$ cat src/rtl/axis_fifo_sync_param.sv
// axis_fifo_sync_param
// Single-clock, first-word-fall-through AXI-Stream FIFO with configurable
// data width, depth and almost-full threshold. Occupancy (fill_count) and
// the almost_full watermark are exposed for upstream flow control.
//
// Optional build macro: AXIS_FIFO_PACKET_MODE_EN
//   When defined, the head beat is only offered downstream once a complete
//   packet (a beat with tlast=1) is stored, or when the FIFO is full. The
//   full override lets packets longer than DEPTH drain instead of deadlocking.
//   When undefined the FIFO is a plain FWFT queue with no packet tracking.
//
// Storage entries hold {tlast, tdata}. Pointers are $clog2(DEPTH) bits wide
// and wrap modulo DEPTH by natural overflow, which is why DEPTH must be a
// power of two.

module axis_fifo_sync_param #(
  parameter int DATA_WIDTH = 16,
  parameter int DEPTH      = 16,
  parameter int AF_THRESH  = DEPTH - 2
) (
  input  logic                         s_axis_aclk,
  input  logic                         s_axis_areset,
  input  logic                         s_axis_tvalid,
  output logic                         s_axis_tready,
  input  logic [DATA_WIDTH-1:0]        s_axis_tdata,
  input  logic                         s_axis_tlast,
  output logic                         m_axis_tvalid,
  input  logic                         m_axis_tready,
  output logic [DATA_WIDTH-1:0]        m_axis_tdata,
  output logic                         m_axis_tlast,
  output logic [$clog2(DEPTH+1)-1:0]   fill_count,
  output logic                         almost_full
);

  localparam int PTR_W = $clog2(DEPTH);
  localparam int CNT_W = $clog2(DEPTH + 1);
  localparam int ENT_W = DATA_WIDTH + 1;

  localparam logic [CNT_W-1:0] C_CNT_ZERO = {CNT_W{1'b0}};
  localparam logic [CNT_W-1:0] C_CNT_ONE  = CNT_W'(1);
  localparam logic [CNT_W-1:0] C_CNT_FULL = CNT_W'(DEPTH);
  localparam logic [CNT_W-1:0] C_CNT_AF   = CNT_W'(AF_THRESH);
  localparam logic [PTR_W-1:0] C_PTR_ZERO = {PTR_W{1'b0}};
  localparam logic [PTR_W-1:0] C_PTR_ONE  = PTR_W'(1);

  // ---------------------------------------------------------------------------
  // Elaboration-time parameter checks
  // ---------------------------------------------------------------------------
  if (DATA_WIDTH < 1) begin : g_bad_width
    $error("axis_fifo_sync_param: DATA_WIDTH must be >= 1");
  end

  if ((DEPTH < 2) || ((DEPTH & (DEPTH - 1)) != 0)) begin : g_bad_depth
    $error("axis_fifo_sync_param: DEPTH must be a power of two and >= 2");
  end

  if ((AF_THRESH < 1) || (AF_THRESH > DEPTH)) begin : g_bad_thresh
    $error("axis_fifo_sync_param: AF_THRESH must lie in 1..DEPTH");
  end

  // ---------------------------------------------------------------------------
  // State
  // ---------------------------------------------------------------------------
  logic [ENT_W-1:0] r_mem [DEPTH];
  logic [PTR_W-1:0] r_wr_ptr;
  logic [PTR_W-1:0] r_rd_ptr;
  logic [CNT_W-1:0] r_count;

`ifdef AXIS_FIFO_PACKET_MODE_EN
  logic [CNT_W-1:0] r_pkt_count;
`endif

  // ---------------------------------------------------------------------------
  // Derived wires
  // ---------------------------------------------------------------------------
  logic             w_full;
  logic             w_empty;
  logic             w_head_valid;
  logic             w_push;
  logic             w_pop;
  logic [ENT_W-1:0] w_head;

  // Occupancy flags and the FWFT head entry, all from registered state.
  always_comb begin
    w_full  = 1'b0;
    w_empty = 1'b0;
    w_head  = r_mem[r_rd_ptr];
    if (r_count == C_CNT_FULL) begin
      w_full = 1'b1;
    end else begin
      w_full = 1'b0;
    end
    if (r_count == C_CNT_ZERO) begin
      w_empty = 1'b1;
    end else begin
      w_empty = 1'b0;
    end
  end

  // Head-valid qualification: plain FWFT, or gated on a complete packet.
  always_comb begin
    w_head_valid = 1'b0;
`ifdef AXIS_FIFO_PACKET_MODE_EN
    if (!w_empty && ((r_pkt_count != C_CNT_ZERO) || w_full)) begin
      w_head_valid = 1'b1;
    end else begin
      w_head_valid = 1'b0;
    end
`else
    if (!w_empty) begin
      w_head_valid = 1'b1;
    end else begin
      w_head_valid = 1'b0;
    end
`endif
  end

  // Handshake outputs and watermark; everything is forced idle during reset.
  always_comb begin
    s_axis_tready = 1'b0;
    m_axis_tvalid = 1'b0;
    almost_full   = 1'b0;
    if (s_axis_areset) begin
      s_axis_tready = 1'b0;
      m_axis_tvalid = 1'b0;
      almost_full   = 1'b0;
    end else begin
      s_axis_tready = !w_full;
      m_axis_tvalid = w_head_valid;
      almost_full   = (r_count >= C_CNT_AF);
    end
  end

  // Transfer qualifiers; tready depends only on state, so a pop never
  // opens room for a push in the same cycle.
  always_comb begin
    w_push = s_axis_tvalid && s_axis_tready;
    w_pop  = m_axis_tvalid && m_axis_tready;
  end

  // Head data and occupancy are presented straight from storage/state.
  always_comb begin
    m_axis_tdata = w_head[DATA_WIDTH-1:0];
    m_axis_tlast = w_head[DATA_WIDTH];
    fill_count   = r_count;
  end

  // ---------------------------------------------------------------------------
  // Sequential logic
  // ---------------------------------------------------------------------------

  // Storage write: capture {tlast, tdata} only on an accepted beat.
  always_ff @(posedge s_axis_aclk) begin
    if (w_push) begin
      r_mem[r_wr_ptr] <= {s_axis_tlast, s_axis_tdata};
    end
  end

  // Write pointer: advances on each push, wraps modulo DEPTH.
  always_ff @(posedge s_axis_aclk) begin
    if (s_axis_areset) begin
      r_wr_ptr <= C_PTR_ZERO;
    end else if (w_push) begin
      r_wr_ptr <= r_wr_ptr + C_PTR_ONE;
    end
  end

  // Read pointer: advances on each pop, wraps modulo DEPTH.
  always_ff @(posedge s_axis_aclk) begin
    if (s_axis_areset) begin
      r_rd_ptr <= C_PTR_ZERO;
    end else if (w_pop) begin
      r_rd_ptr <= r_rd_ptr + C_PTR_ONE;
    end
  end

  // Occupancy counter: +1 push only, -1 pop only, hold otherwise.
  always_ff @(posedge s_axis_aclk) begin
    if (s_axis_areset) begin
      r_count <= C_CNT_ZERO;
    end else begin
      case ({w_push, w_pop})
        2'b10:   r_count <= r_count + C_CNT_ONE;
        2'b01:   r_count <= r_count - C_CNT_ONE;
        default: r_count <= r_count;
      endcase
    end
  end

`ifdef AXIS_FIFO_PACKET_MODE_EN
  // Complete-packet counter: tracks stored beats carrying tlast=1.
  always_ff @(posedge s_axis_aclk) begin
    if (s_axis_areset) begin
      r_pkt_count <= C_CNT_ZERO;
    end else begin
      case ({w_push && s_axis_tlast, w_pop && w_head[DATA_WIDTH]})
        2'b10:   r_pkt_count <= r_pkt_count + C_CNT_ONE;
        2'b01:   r_pkt_count <= r_pkt_count - C_CNT_ONE;
        default: r_pkt_count <= r_pkt_count;
      endcase
    end
  end
`endif

endmodule

$ cat config.mk
export PLATFORM = ihp-sg13g2
export DESIGN_NAME = axis_fifo_sync_param
export DESIGN_NICKNAME = d
export VERILOG_FILES = /design/src/rtl/axis_fifo_sync_param.sv
export SDC_FILE = /design/constraint.sdc
export NUM_CORES = 1
export LEC_CHECK = 0
export ABC_CLOCK_PERIOD_IN_PS = 2700
export BUFFER_PORTS_ARGS = -buffer_cell sg13g2_buf_2
export CAP_MARGIN = 20
export CELL_PAD_IN_SITES_DETAIL_PLACEMENT = 1
export CELL_PAD_IN_SITES_GLOBAL_PLACEMENT = 2
export CORE_MARGIN = 20
export CORE_UTILIZATION = 53
export CTS_BUF_LIST = sg13g2_buf_8
export DETAILED_ROUTE_END_ITERATION = 12
export PLACE_DENSITY = 0.95
export SYNTH_ARGS = -nofsm -noshare
export SYNTH_HDL_FRONTEND = slang
export SYNTH_SLANG_ARGS = --single-unit
$ cat constraint.sdc
create_clock -name s_axis_aclk -period 2.7 [get_ports s_axis_aclk]
set_clock_uncertainty 0.15 [all_clocks]
set_input_delay 0.135 -clock s_axis_aclk [delete_from_list [all_inputs] [get_ports s_axis_aclk]]
set_output_delay 0.135 -clock s_axis_aclk [all_outputs]
set_load 0.05 [all_outputs]
# Word level (Yosys, flattened, before mapping)

Memories as Yosys holds them, arrays and structs flattened. A register that Yosys moved wholly into a read port is not among the register bits.
Index checks and enable logic that the tools add are counted.
W data, S select, Z words.

Flip-flop bits (word level): 13
Bits in latches: 0
Memory bits (writable): 272
Memory bits (read-only): 0
Input bits: 21
Logic and storage cells: 28
Memories kept: 1

Add/subtract/negate cells: 4
Multipliers: 0
Div/mod/pow operators: 0
$lt $le $gt $ge: 1
Equal/unequal tests: 3
Shifts and indexed selects: 0
Multiplexer cells: 11
Bitwise operators: 0
Reductions and logical operators: 5

Memory list:

| name  | words | width | rd ports | clocked after Yosys merged registers in | wr ports | line | text |
|---|---|---|---|---|---|---|---|
| r_mem | 16    | 17    | 1        | 1                                       | 1        | 64   | `logic [ENT_W-1:0] r_mem [DEPTH];` |

Operator list:

| cell                  | number |
|---|---|
| $pmux W5 S2           | 1 |
| $add A4 B1 Y4 const B | 2 |
| $mux W1               | 8 |
| $mux W4               | 2 |
| $add A5 B1 Y5 const B | 1 |
| $eq A5 B5 Y1 const B  | 1 |
| $ge A5 B4 Y1 const B  | 1 |
| $logic_not A5 Y1      | 1 |
| $sub A5 B1 Y5 const B | 1 |
| $eq A2 B1 Y1 const B  | 1 |
| $eq A2 B2 Y1 const B  | 1 |
| $logic_and A1 B1 Y1   | 2 |
| $reduce_bool A2 Y1    | 1 |
| $logic_not A1 Y1      | 1 |

# Depth between registers and ports, before layout

Gate-level depths: netlist (run 1).

Depth after elaboration: 7
Mapped depth: 11

# Least setup slack after synthesis (run 1)

OpenSTA, ideal clock, no wires.

Path type: reg-to-reg
Start point: register r_count[1], in the netlist fill_count[1]
End point: memory r_mem[1][10] in the netlist's numbering
Arrival: 1.402 ns
Data required time: 2.432 ns
Setup slack: 1.030 ns
Cell stages (with the launch flop): 10
Period minus slack after synthesis: 1.670 ns
Cells stage by stage: dfrbpq_1 > buf_16 > nor4_2 > buf_8 > a21o_2 > buf_8 > or4_2 > buf_8 > buf_8 > mux2_1

Longest elaborated chain between the ends: 7

Ends and longest elaborated chain:

| what                          | line | text |
|---|---|---|
| start: declaration            | 67   | `logic [CNT_W-1:0] r_count;` |
| start signal: assignment      | 183  | `2'b10: r_count <= r_count + C_CNT_ONE;` |
| start signal: assignment      | 184  | `2'b01: r_count <= r_count - C_CNT_ONE;` |
| start signal: assignment      | 185  | `default: r_count <= r_count;` |
| $eq A5 B5 Y1                  | 88   | `if (r_count == C_CNT_FULL) begin` |
| $mux W1                       | 88   |  |
| $logic_not A1 Y1              | 128  | `s_axis_tready = !w_full;` |
| $mux W1                       | 123  | `if (s_axis_areset) begin` |
| $logic_and A1 B1 Y1           | 137  | `w_push = s_axis_tvalid && s_axis_tready;` |
| $mux W1                       | 154  | `if (w_push) begin` |
| $mux W1 (implied by the code) | 155  | `r_mem[r_wr_ptr] <= {s_axis_tlast, s_axis_tdata};` |
| end: declaration              | 64   |  |

Every way passes these cells.

==> results of run 1 <==
[layout make-up]
type	count	area share, %
inverter	6	0.1614
multi-input combinational	495	32.50
tie	289	7.462
clock inverter	2	0.08392
clock buffer	49	4.112
sequential	289	50.37
timing repair buffer	171	5.313
[cell usage after synthesis (all sizes together)]
master	count
nand4	5
a21o	4
nor3	3
inv	6
nand2b	4
or3	6
mux4	68
nor2b	7
or4	3
a21oi	12
xnor2	6
nand3b	5
or2	2
dfrbpq	289
nor2	14
o21ai	7
mux2	276
nand2	23
a22oi	35
a221oi	1
tiehi	1
nand3	10
nor4	1
buf	105
and2	3
[critical path: stages, from the launching register on]
cell,delay [ps]
dfrbpq_1,380
buf_2,220
buf_2,200
buf_1,280
mux4_1,190
a22oi_1,120
nand2_1,90
buf_2,150
[per-layer routing]
metal	share of wire, %	vias up
Metal2	53	3623
Metal1	-	4116
Metal5	0	-
Metal3	46	63
Metal4	1.1	0
[what timing repair did]
action	in CTS	in global routing
endpoints found under the setup margin	0	0
hold endpoints to repair	31	0
hold buffers	15	0
[power groups by stage]
| stage | sequential [mW] | combinational (mW) | clock (mW) |
|---|---|---|---|
| floorplan | 6.36 | 1.49 | 0 |
| global placement | 6.40 | 1.78 | 0 |
| detailed placement | 6.41 | 1.80 | 0 |
| CTS | 6.35 | 1.82 | 2.45 |
| global route | 6.37 | 1.94 | 2.60 |
| finish | 6.35 | 1.81 | 2.43 |
[sequential cells by signal, summed over array words and instances (netlist names), named ones only]
| name | flops |
|---|---|
| r_mem | 272 |
| fill_count | 5 |
| r_rd_ptr | 4 |
| r_wr_ptr | 4 |
[kinds of logic after synthesis]
kind of cell / after synthesis / synth area share (%)
mux: 344 / 30.42
flops: 289 / 56.48
buf+inv: 111 / 7.057
simple gates: 86 / 3.199
compound gates: 59 / 2.470
xor+xnor: 6 / 0.3474
other cells: 1 / 0.02895
[worst paths after layout]
check / start / end / slack (ps) / cells after the start
hold reg to reg: r_mem[7][7] / r_mem[7][7] / 170 / 1
setup / recovery: register / m_axis_tdata[1] / 500 / 7
setup reg to reg: fill_count[0] / r_mem[11][12] / 680 / 6
hold / removal: s_axis_tvalid / r_wr_ptr[1] / 30 / 5
==> results.md, run 1 <==
* Row count at 56
* Commonest cells after routing, fill and taps aside: 289 x dfrbpq_1, 289 x tiehi, 262 x mux2_1
* Grt Metal3 use at 14.47%
* NumNets Final at 1319
* CTS Buf Count at 46
* Status: complete, no violations
* Worst-Skew Late Latency at 280 ps
* Synth top area share at 56.48%
* Drt first-iter violations at 269
* Worst slew pin tran at 503.9 ps
* Sequential-to-total area share from yosys stat at 56.48%
* Synth top area cells: dfrbpq_1 56%, mux2_1 19%, mux4_1 10%
* CTS tree: done
* Sequential share of power at 59.9%
* Detail Route Antenna Nets at 0
* Switch share at 20.18%
* Clock Tree Buf Depth at 3
* GRT Metal2 Usage at 21.19%
* Area Overhead vs Synth at 12.12%
* Resized Gates After CTS at 0
* Fin crit period at 2197 ps
* Combinational Power Share at 17.1%
* Net Sw Power at 2.138 mW
* #FFs+latches synth at 289
* Max H-tree Level at 3
* LEAKAGE at 1173 nW
* Area post-placement at 0.02668 sq mm
* Postcts setup bufs at 0
* WS Path Type: register to primary output
* Die Wd at 257.5 um
* Cell count after synthesis at 896
* GP Congestion at 0.4807
* Avg Inst Size Synth at 27.98 sq um
* Max Cap Viol at 0
* Synth area leader: dfrbpq_1
* Routed WL at 43640 um
* # IOs at 46
* Int Pwr at 8.453 mW
* Starting density of the core at 54.58%
* Yosys warning count at 1
* RSZ-0062 raised after global routing: no
* Worst hold slack at 34.91 ps
* FF+latch area at 0.01416 sq mm
* WP data arrival at 1910 ps
* CTS Sinks at 289
* Largest net degree at the start of global routing at 9
* Normalized max-slew margin at 79.90%
* Post-route cell area at 0.02811 sq mm
* Multi-input gate area at 0.009134 sq mm
* Global route overflow at 0
* DP Cell Count at 1235
* WP data required at 2410 ps
* Share of cells above drive strength 1 at 10.07%
* GRT Metal4 Usage at 0%
* Num tapcells at 0
* Total Routing Usage GR at 8.747%
* # diodes at 0
* Routed length on Metal3 at 19880 um
* CTS root buffer: buf_8
* Setup_tns at 0 ps
* Hold Violations, Final at 0
* First-pass GRT wire length at 66380 um
* Critical Path Sink Type: primary output
* Pwr Total at 10.59 mW
* Die height at 257.5 um
* Max Slew Vio Count at 0
* Metal2 Wirelength at 23270 um
* F_max at 0.4552 GHz
* Vias per inst at 5.997
* Hpwl dp at 31850 um
* Cell Pwr Density at 376.9 mW/mm^2
* Final setup margin at 503.0 ps
* Number of port buffers at 45
* Drc violations at 0
* Crit Path Max Fanout at 8
* Core area at 0.04593 sq mm
* Hold WC Path Type: input pin to register
* Pins over their fanout limit at 0
* Vias in the first global route at 8777
* Synthesized cell area at 0.02507 sq mm
* WL Metal4 at 500 um
* Critical Path Start Type: register
* Endpoints failing setup at 0
* Crit share post-route at 81.37%
* Clock transition at path regs at 30 ps
* Clock network power share at 23.0%
* Die ar. at 0.06630 sq mm
* Initial antenna violation count at 0
* Layout Cells excl Fill at 1301
* Most Crowded Layer GR: Metal2
* Pre-antenna DRT Iters at 4
* Netlist cell types at 34
* Via Count at 7802
* Finished Core Util at 61.20%
* Peak supply drop at 0.005468 V
* WL per Instance at 33.54 um
* Setup WS pre-CTS at 720.6 ps
* Filler cells at 2545
Power figures use the tool's default switching activity.
==> run 2: changes to the inputs <==
==> config.mk (replaced) <==
export PLATFORM = ihp-sg13g2
export DESIGN_NAME = axis_fifo_sync_param
export DESIGN_NICKNAME = d
export VERILOG_FILES = /design/src/rtl/axis_fifo_sync_param.sv
export SDC_FILE = /design/constraint.sdc
export NUM_CORES = 1
export LEC_CHECK = 0
export ABC_CLOCK_PERIOD_IN_PS = 1950
export BUFFER_PORTS_ARGS = -buffer_cell sg13g2_buf_2
export CAP_MARGIN = 20
export CELL_PAD_IN_SITES_DETAIL_PLACEMENT = 1
export CELL_PAD_IN_SITES_GLOBAL_PLACEMENT = 2
export CORE_MARGIN = 20
export CORE_UTILIZATION = 44
export CTS_BUF_LIST = sg13g2_buf_8
export DETAILED_ROUTE_END_ITERATION = 12
export PLACE_DENSITY = 0.84
export SYNTH_ARGS = -nofsm -noshare
export SYNTH_HDL_FRONTEND = slang
export SYNTH_SLANG_ARGS = --single-unit
==> constraint.sdc (replaced) <==
create_clock -name s_axis_aclk -period 1.95 [get_ports s_axis_aclk]
set_clock_uncertainty 0.15 [all_clocks]
set_input_delay 0.0975 -clock s_axis_aclk [delete_from_list [all_inputs] [get_ports s_axis_aclk]]
set_output_delay 0.0975 -clock s_axis_aclk [all_outputs]
set_load 0.05 [all_outputs]
==> run 2 against run 1 <==
Effect of this change: die area up 17%; highest routed layer unchanged; global-route usage down 1.1 points; total power up 39%; combinational power up 44%.
==> results.md, run 2 (synthesis gave the netlist of run 1 again) <==
* Worst slew pin tran at 560.8 ps
* Vias in the first global route at 8890
* Most Crowded Layer GR: Metal2
* Endpoints failing setup at 0
* Row count at 62
* Critical Path Sink Type: primary output
* Max Cap Viol at 0
* WP data arrival at 1560 ps
* Global route overflow at 0
* Int Pwr at 11.74 mW
* Combinational Power Share at 17.6%
* Clock Tree Buf Depth at 3
* Routed WL at 44540 um
* Die height at 278.7 um
* Crit Path Max Fanout at 8
* R2r endpoint: r_mem[0][8]
* Commonest cells after routing, fill and taps aside: 289 x dfrbpq_1, 289 x tiehi, 262 x mux2_1
* R2r startpoint: fill_count[0]
* GRT Metal4 Usage at 0.04445%
* Die ar. at 0.07767 sq mm
* Area post-placement at 0.02690 sq mm
* Initial antenna violation count at 0
* Hpwl dp at 32740 um
* Via Count at 7675
* Min-delay src: s_axis_tdata[3]
* CTS Buf Count at 46
* Largest reg by FF count: r_mem
* Area Overhead vs Synth at 13.16%
* Normalized max-slew margin at 77.63%
* CTS root buffer: buf_8
* Drc violations at 0
* GRT Metal2 Usage at 18.04%
* Finished Core Util at 50.84%
* Starting density of the core at 44.93%
* # diodes at 0
* Total Routing Usage GR at 7.612%
* Critical Path Start Type: register
* F_max at 0.5540 GHz
* Share of cells above drive strength 1 at 11.94%
* CTS Sinks at 289
* Worst-Skew Late Latency at 290 ps
* WP data required at 1700 ps
* RSZ-0062 raised after global routing: no
* GP Congestion at 0.4766
* Cell Pwr Density at 519.5 mW/mm^2
* Vias per inst at 5.837
* Largest net degree at the start of global routing at 9
* WL per Instance at 33.87 um
* Status: complete, no violations
* Pins over their fanout limit at 0
* # IOs at 46
* First-pass GRT wire length at 67730 um
* Num tapcells at 0
* Hold WC Path Type: input pin to register
* Crit share post-route at 92.56%
* Pre-antenna DRT Iters at 4
* Sequential share of power at 59.4%
* Fin crit period at 1805 ps
* Max Slew Vio Count at 0
* Grt Metal3 use at 12.87%
* Post-route cell area at 0.02837 sq mm
* Drt first-iter violations at 238
* Clock transition at path regs at 30 ps
* Detail Route Antenna Nets at 0
* CTS tree: done
* Hold Violations, Final at 0
* Setup_tns at 0 ps
* FF-to-FF setup slack at 160 ps
* Net Sw Power at 2.992 mW
* Hold endpoint: r_mem[13][3]
* Worst Hold Path Cells at 3
* Core area at 0.05580 sq mm
* LEAKAGE at 1784 nW
* NumNets Final at 1333
* Reg2Reg Depth at 7
* Die Wd at 278.7 um
* Clock network power share at 23.0%
* WS Path Type: register to primary output
* Switch share at 20.31%
* Max FFs per register at 272
* Number of port buffers at 45
* Postcts setup bufs at 0
* Max H-tree Level at 3
* Peak supply drop at 0.01528 V
## run 2: timing repair
item	CTS	global route
endpoints found under the hold margin	34	0
setup endpoints to repair	0	12
resized for setup	0	8
hold buffers	15	0
## run 2: worst max path at each step
stage                             start                to  slack (ps)
after floorplan           fill_count[1]      r_mem[1][10]         280
after global placement    fill_count[0]      r_mem[13][9]         190
after detailed placement  fill_count[0]      r_mem[13][8]         130
after CTS                      register   m_axis_tdata[8]          40
after global routing           register  m_axis_tdata[15]           3
final                          register   m_axis_tdata[3]         150
## run 2: worst max-delay path, stage by stage (launching register included)
cell and delay (ps):
dfrbpq_1 260, buf_8 140, buf_8 100, buf_1 180, mux4_1 180, a22oi_1 150, nand2_1 100, buf_2 150
## run 2: through the flow
stage | hold WS (ps) | setup WS, ps | power, mW | cells
finish | 31.98 | 145.0 | 14.74 | 1315
global placement | 111.2 | 189.8 | 11.38 | 1249
floorplan | 98.33 | 279.9 | 10.87 | 1184
global route | 6.818 | 3.236 | 15.22 | 1315
CTS | 3.481 | 35.21 | 14.80 | 1315
detailed placement | 117.2 | 134.5 | 11.42 | 1249
## run 2: layer usage
metal | wire length (um) | share of wire (%)
Metal4 | 423 | 0.95
Metal3 | 20510 | 46
Metal5 | 0 | 0
Metal2 | 23610 | 53
## run 2: final cells by class
type / count / area [sq um]
repair buffers: 185 / 1749
clock buffers: 49 / 1156
fillers: 3308 / 27430
tie cells: 289 / 2097
multi-input cells: 495 / 9137
clock inverters: 2 / 23.59
flip-flops and latches: 289 / 14160
inverters: 6 / 45.36
## run 2: power by group through the flow
stage               clock network [mW]  registers [mW]  logic [mW]
detailed placement                   0            8.83        2.58
global route                      3.65            8.78        2.79
floorplan                            0            8.81        2.06
global placement                     0            8.82        2.57
finish                            3.39            8.75        2.60
CTS                               3.43            8.75        2.61
==> run 3: changes to the inputs <==
--- a/config.mk
+++ b/config.mk
@@ -6,15 +6,16 @@
 export NUM_CORES = 1
 export LEC_CHECK = 0
 export ABC_CLOCK_PERIOD_IN_PS = 1950
-export BUFFER_PORTS_ARGS = -buffer_cell sg13g2_buf_2
 export CAP_MARGIN = 20
 export CELL_PAD_IN_SITES_DETAIL_PLACEMENT = 1
 export CELL_PAD_IN_SITES_GLOBAL_PLACEMENT = 2
 export CORE_MARGIN = 20
-export CORE_UTILIZATION = 44
+export CORE_UTILIZATION = 45
 export CTS_BUF_LIST = sg13g2_buf_8
 export DETAILED_ROUTE_END_ITERATION = 12
+export DONT_BUFFER_PORTS = 1
 export PLACE_DENSITY = 0.84
+export REMOVE_ABC_BUFFERS = 1
 export SYNTH_ARGS = -nofsm -noshare
 export SYNTH_HDL_FRONTEND = slang
 export SYNTH_SLANG_ARGS = --single-unit
==> run 3 against run 2 <==
Effect of this change: worst setup slack got worse by 25 ps; sequential power about the same; die area down 1.9%; utilization up 1.6 points; combinational power is 2% higher; register-to-register slack better by 70 ps; wire length grew 3.6%; worst hold slack got worse by 2.1 ps; sequential cell count unchanged; largest power group unchanged; design area increased by 0.40%; via count up 1.7%; sequential share of layout area fell by 0.19 points.
==> results.md, run 3 (synthesis gave the netlist of run 1 again) <==
* # diodes at 0
* Vias per inst at 5.956
* Area post-placement at 0.02644 sq mm
* Num tapcells at 0
* Die Wd at 276.0 um
* Crit-path cells: dlygate4sd3_1 -> buf_2 -> buf_2 -> a21o_2 -> inv_8 -> buf_2 -> nand3_1 -> buf_4 -> buf_1 -> mux2_1
* CTS tree: done
* Via Count at 7802
* Max H-tree Level at 3
* WP data arrival at 1860 ps
* Normalized max-slew margin at 82.32%
* Crit share post-route at 93.86%
* Final setup margin at 119.7 ps
* GP Congestion at 0.4825
* WL Metal4 at 166 um
* Commonest cells after routing, fill and taps aside: 289 x tiehi, 288 x dfrbpq_1, 262 x mux2_1
* Critical Path Sink Type: register
* Starting density of the core at 46.13%
* Clock Tree Buf Depth at 3
* Pwr Total at 14.79 mW
* Cell family with the largest share of critical-path delay: buffers and inverters
* DP Cell Count at 1178
* Most common cell on crit path: buf_2
* Drt first-iter violations at 256
* Post-route cell area at 0.02848 sq mm
* Endpoints failing setup at 0
* Cell Pwr Density at 519.3 mW/mm^2
* Min-delay src: m_axis_tready
* Core area at 0.05434 sq mm
* R2r endpoint: fill_count[4]
* Max FFs per register at 272
* Row count at 61
* Status: complete, no violations
* CP Capture Point: r_mem[2][13]
* Die ar. at 0.07619 sq mm
* WS Path Type: input pin to register
* Routed WL at 46140 um
* WP data required at 1980 ps
* Reg2Reg Depth at 6
* Setup_tns at 0 ps
* Total Routing Usage GR at 7.656%
* Worst-Skew Late Latency at 290 ps
* Hold WC Path Type: input pin to register
* First-pass GRT wire length at 66920 um
* Metal2 Wirelength at 24680 um
* WL per Instance at 35.22 um
* Fin crit period at 1830 ps
* Pins over their fanout limit at 0
* Setup WS pre-CTS at 189.7 ps
* Largest reg by FF count: r_mem
* R2r startpoint: fill_count[3]
* FF-to-FF setup slack at 230 ps
* Bufs and invs on worst path at 7
* Largest stage delay, worst path at 420 ps
* CTS Sinks at 289
* Layout Cells excl Fill at 1310
* Die height at 276.0 um
* Vias in the first global route at 8644
* Initial antenna violation count at 0
* # IOs at 46
* Slowest cell on crit path: dlygate4sd3_1
* Worst slew pin tran at 443.4 ps
* Crit Path Max Fanout at 8
* CTS Buf Count at 46
* Largest net degree at the start of global routing at 18
* RSZ-0062 raised after global routing: no
* Number of port buffers at 0
* Critical Path Start: s_axis_areset
* Peak supply drop at 0.005024 V
* Max Slew Vio Count at 0
* Hold Violations, Final at 0
* Critical Path Start Type: input pin
* Filler cells at 3209
* Share of cells above drive strength 1 at 11.22%
* F_max at 0.5464 GHz
* Area Overhead vs Synth at 13.61%
* Finished Core Util at 52.41%
* Global route overflow at 0
* Max Cap Viol at 0
* Pre-antenna DRT Iters at 4
* Drc violations at 0
* CTS root buffer: buf_8
* Hpwl dp at 31610 um
* Routed length on Metal3 at 21290 um
* WP depth at 10
* NumNets Final at 1328
* LEAKAGE at 1686 nW
* Detail Route Antenna Nets at 0
* Worst hold slack at 29.93 ps
* Clock transition at path regs at 30 ps
* Commonest non-fill, non-tap cell in the layout: tiehi
## run 3: layout make-up
class | count | area, sq um | share of cell area [%]
flip-flops and latches | 289 | 14160 | 49.72
repair buffers | 180 | 1860 | 6.530
clock inverters | 2 | 23.59 | 0.08282
inverters | 6 | 45.36 | 0.1593
clock buffers | 49 | 1156 | 4.058
multi-input cells | 495 | 9139 | 32.09
tie cells | 289 | 2097 | 7.364
## run 3: tightest hold or removal path: cells and delay by family
| kind | cells | cell delay, ps |
|---|---|---|
| and+or+nand+nor | 3 | 190 |
| AOI/OAI and AO/OA | 1 | 120 |
## run 3: repair_timing
action	4_1_cts	5_1_grt
hold buffers	21	0
endpoints found under the setup margin	6	224
hold endpoints to repair	289	0
resized for setup	2	13
pin swaps	0	4
setup buffers	0	22
## run 3: worst min path at each step
stage	end	slack, ps	cells past startpoint
after detailed placement	fill_count[4]	10	1
after global routing	fill_count[2]	20	4
after global placement	fill_count[4]	10	1
final	fill_count[2]	30	4
after floorplan	fill_count[0]	0.2	1
after CTS	fill_count[2]	20	4
## run 3: metal layers
metal | up-vias | share of wire [%] | track usage, %
Metal1 | 4139 | - | -
Metal2 | 3634 | 53 | 18.19
Metal3 | 29 | 46 | 12.95
Metal4 | 0 | 0.36 | 0
Metal5 | - | 0 | 0
## run 3: power by group
part,switching [mW],total [mW],internal (mW)
Combinational,1.31,2.65,1.34
Clock,1.52,3.38,1.86
Sequential,0.169,8.76,8.59
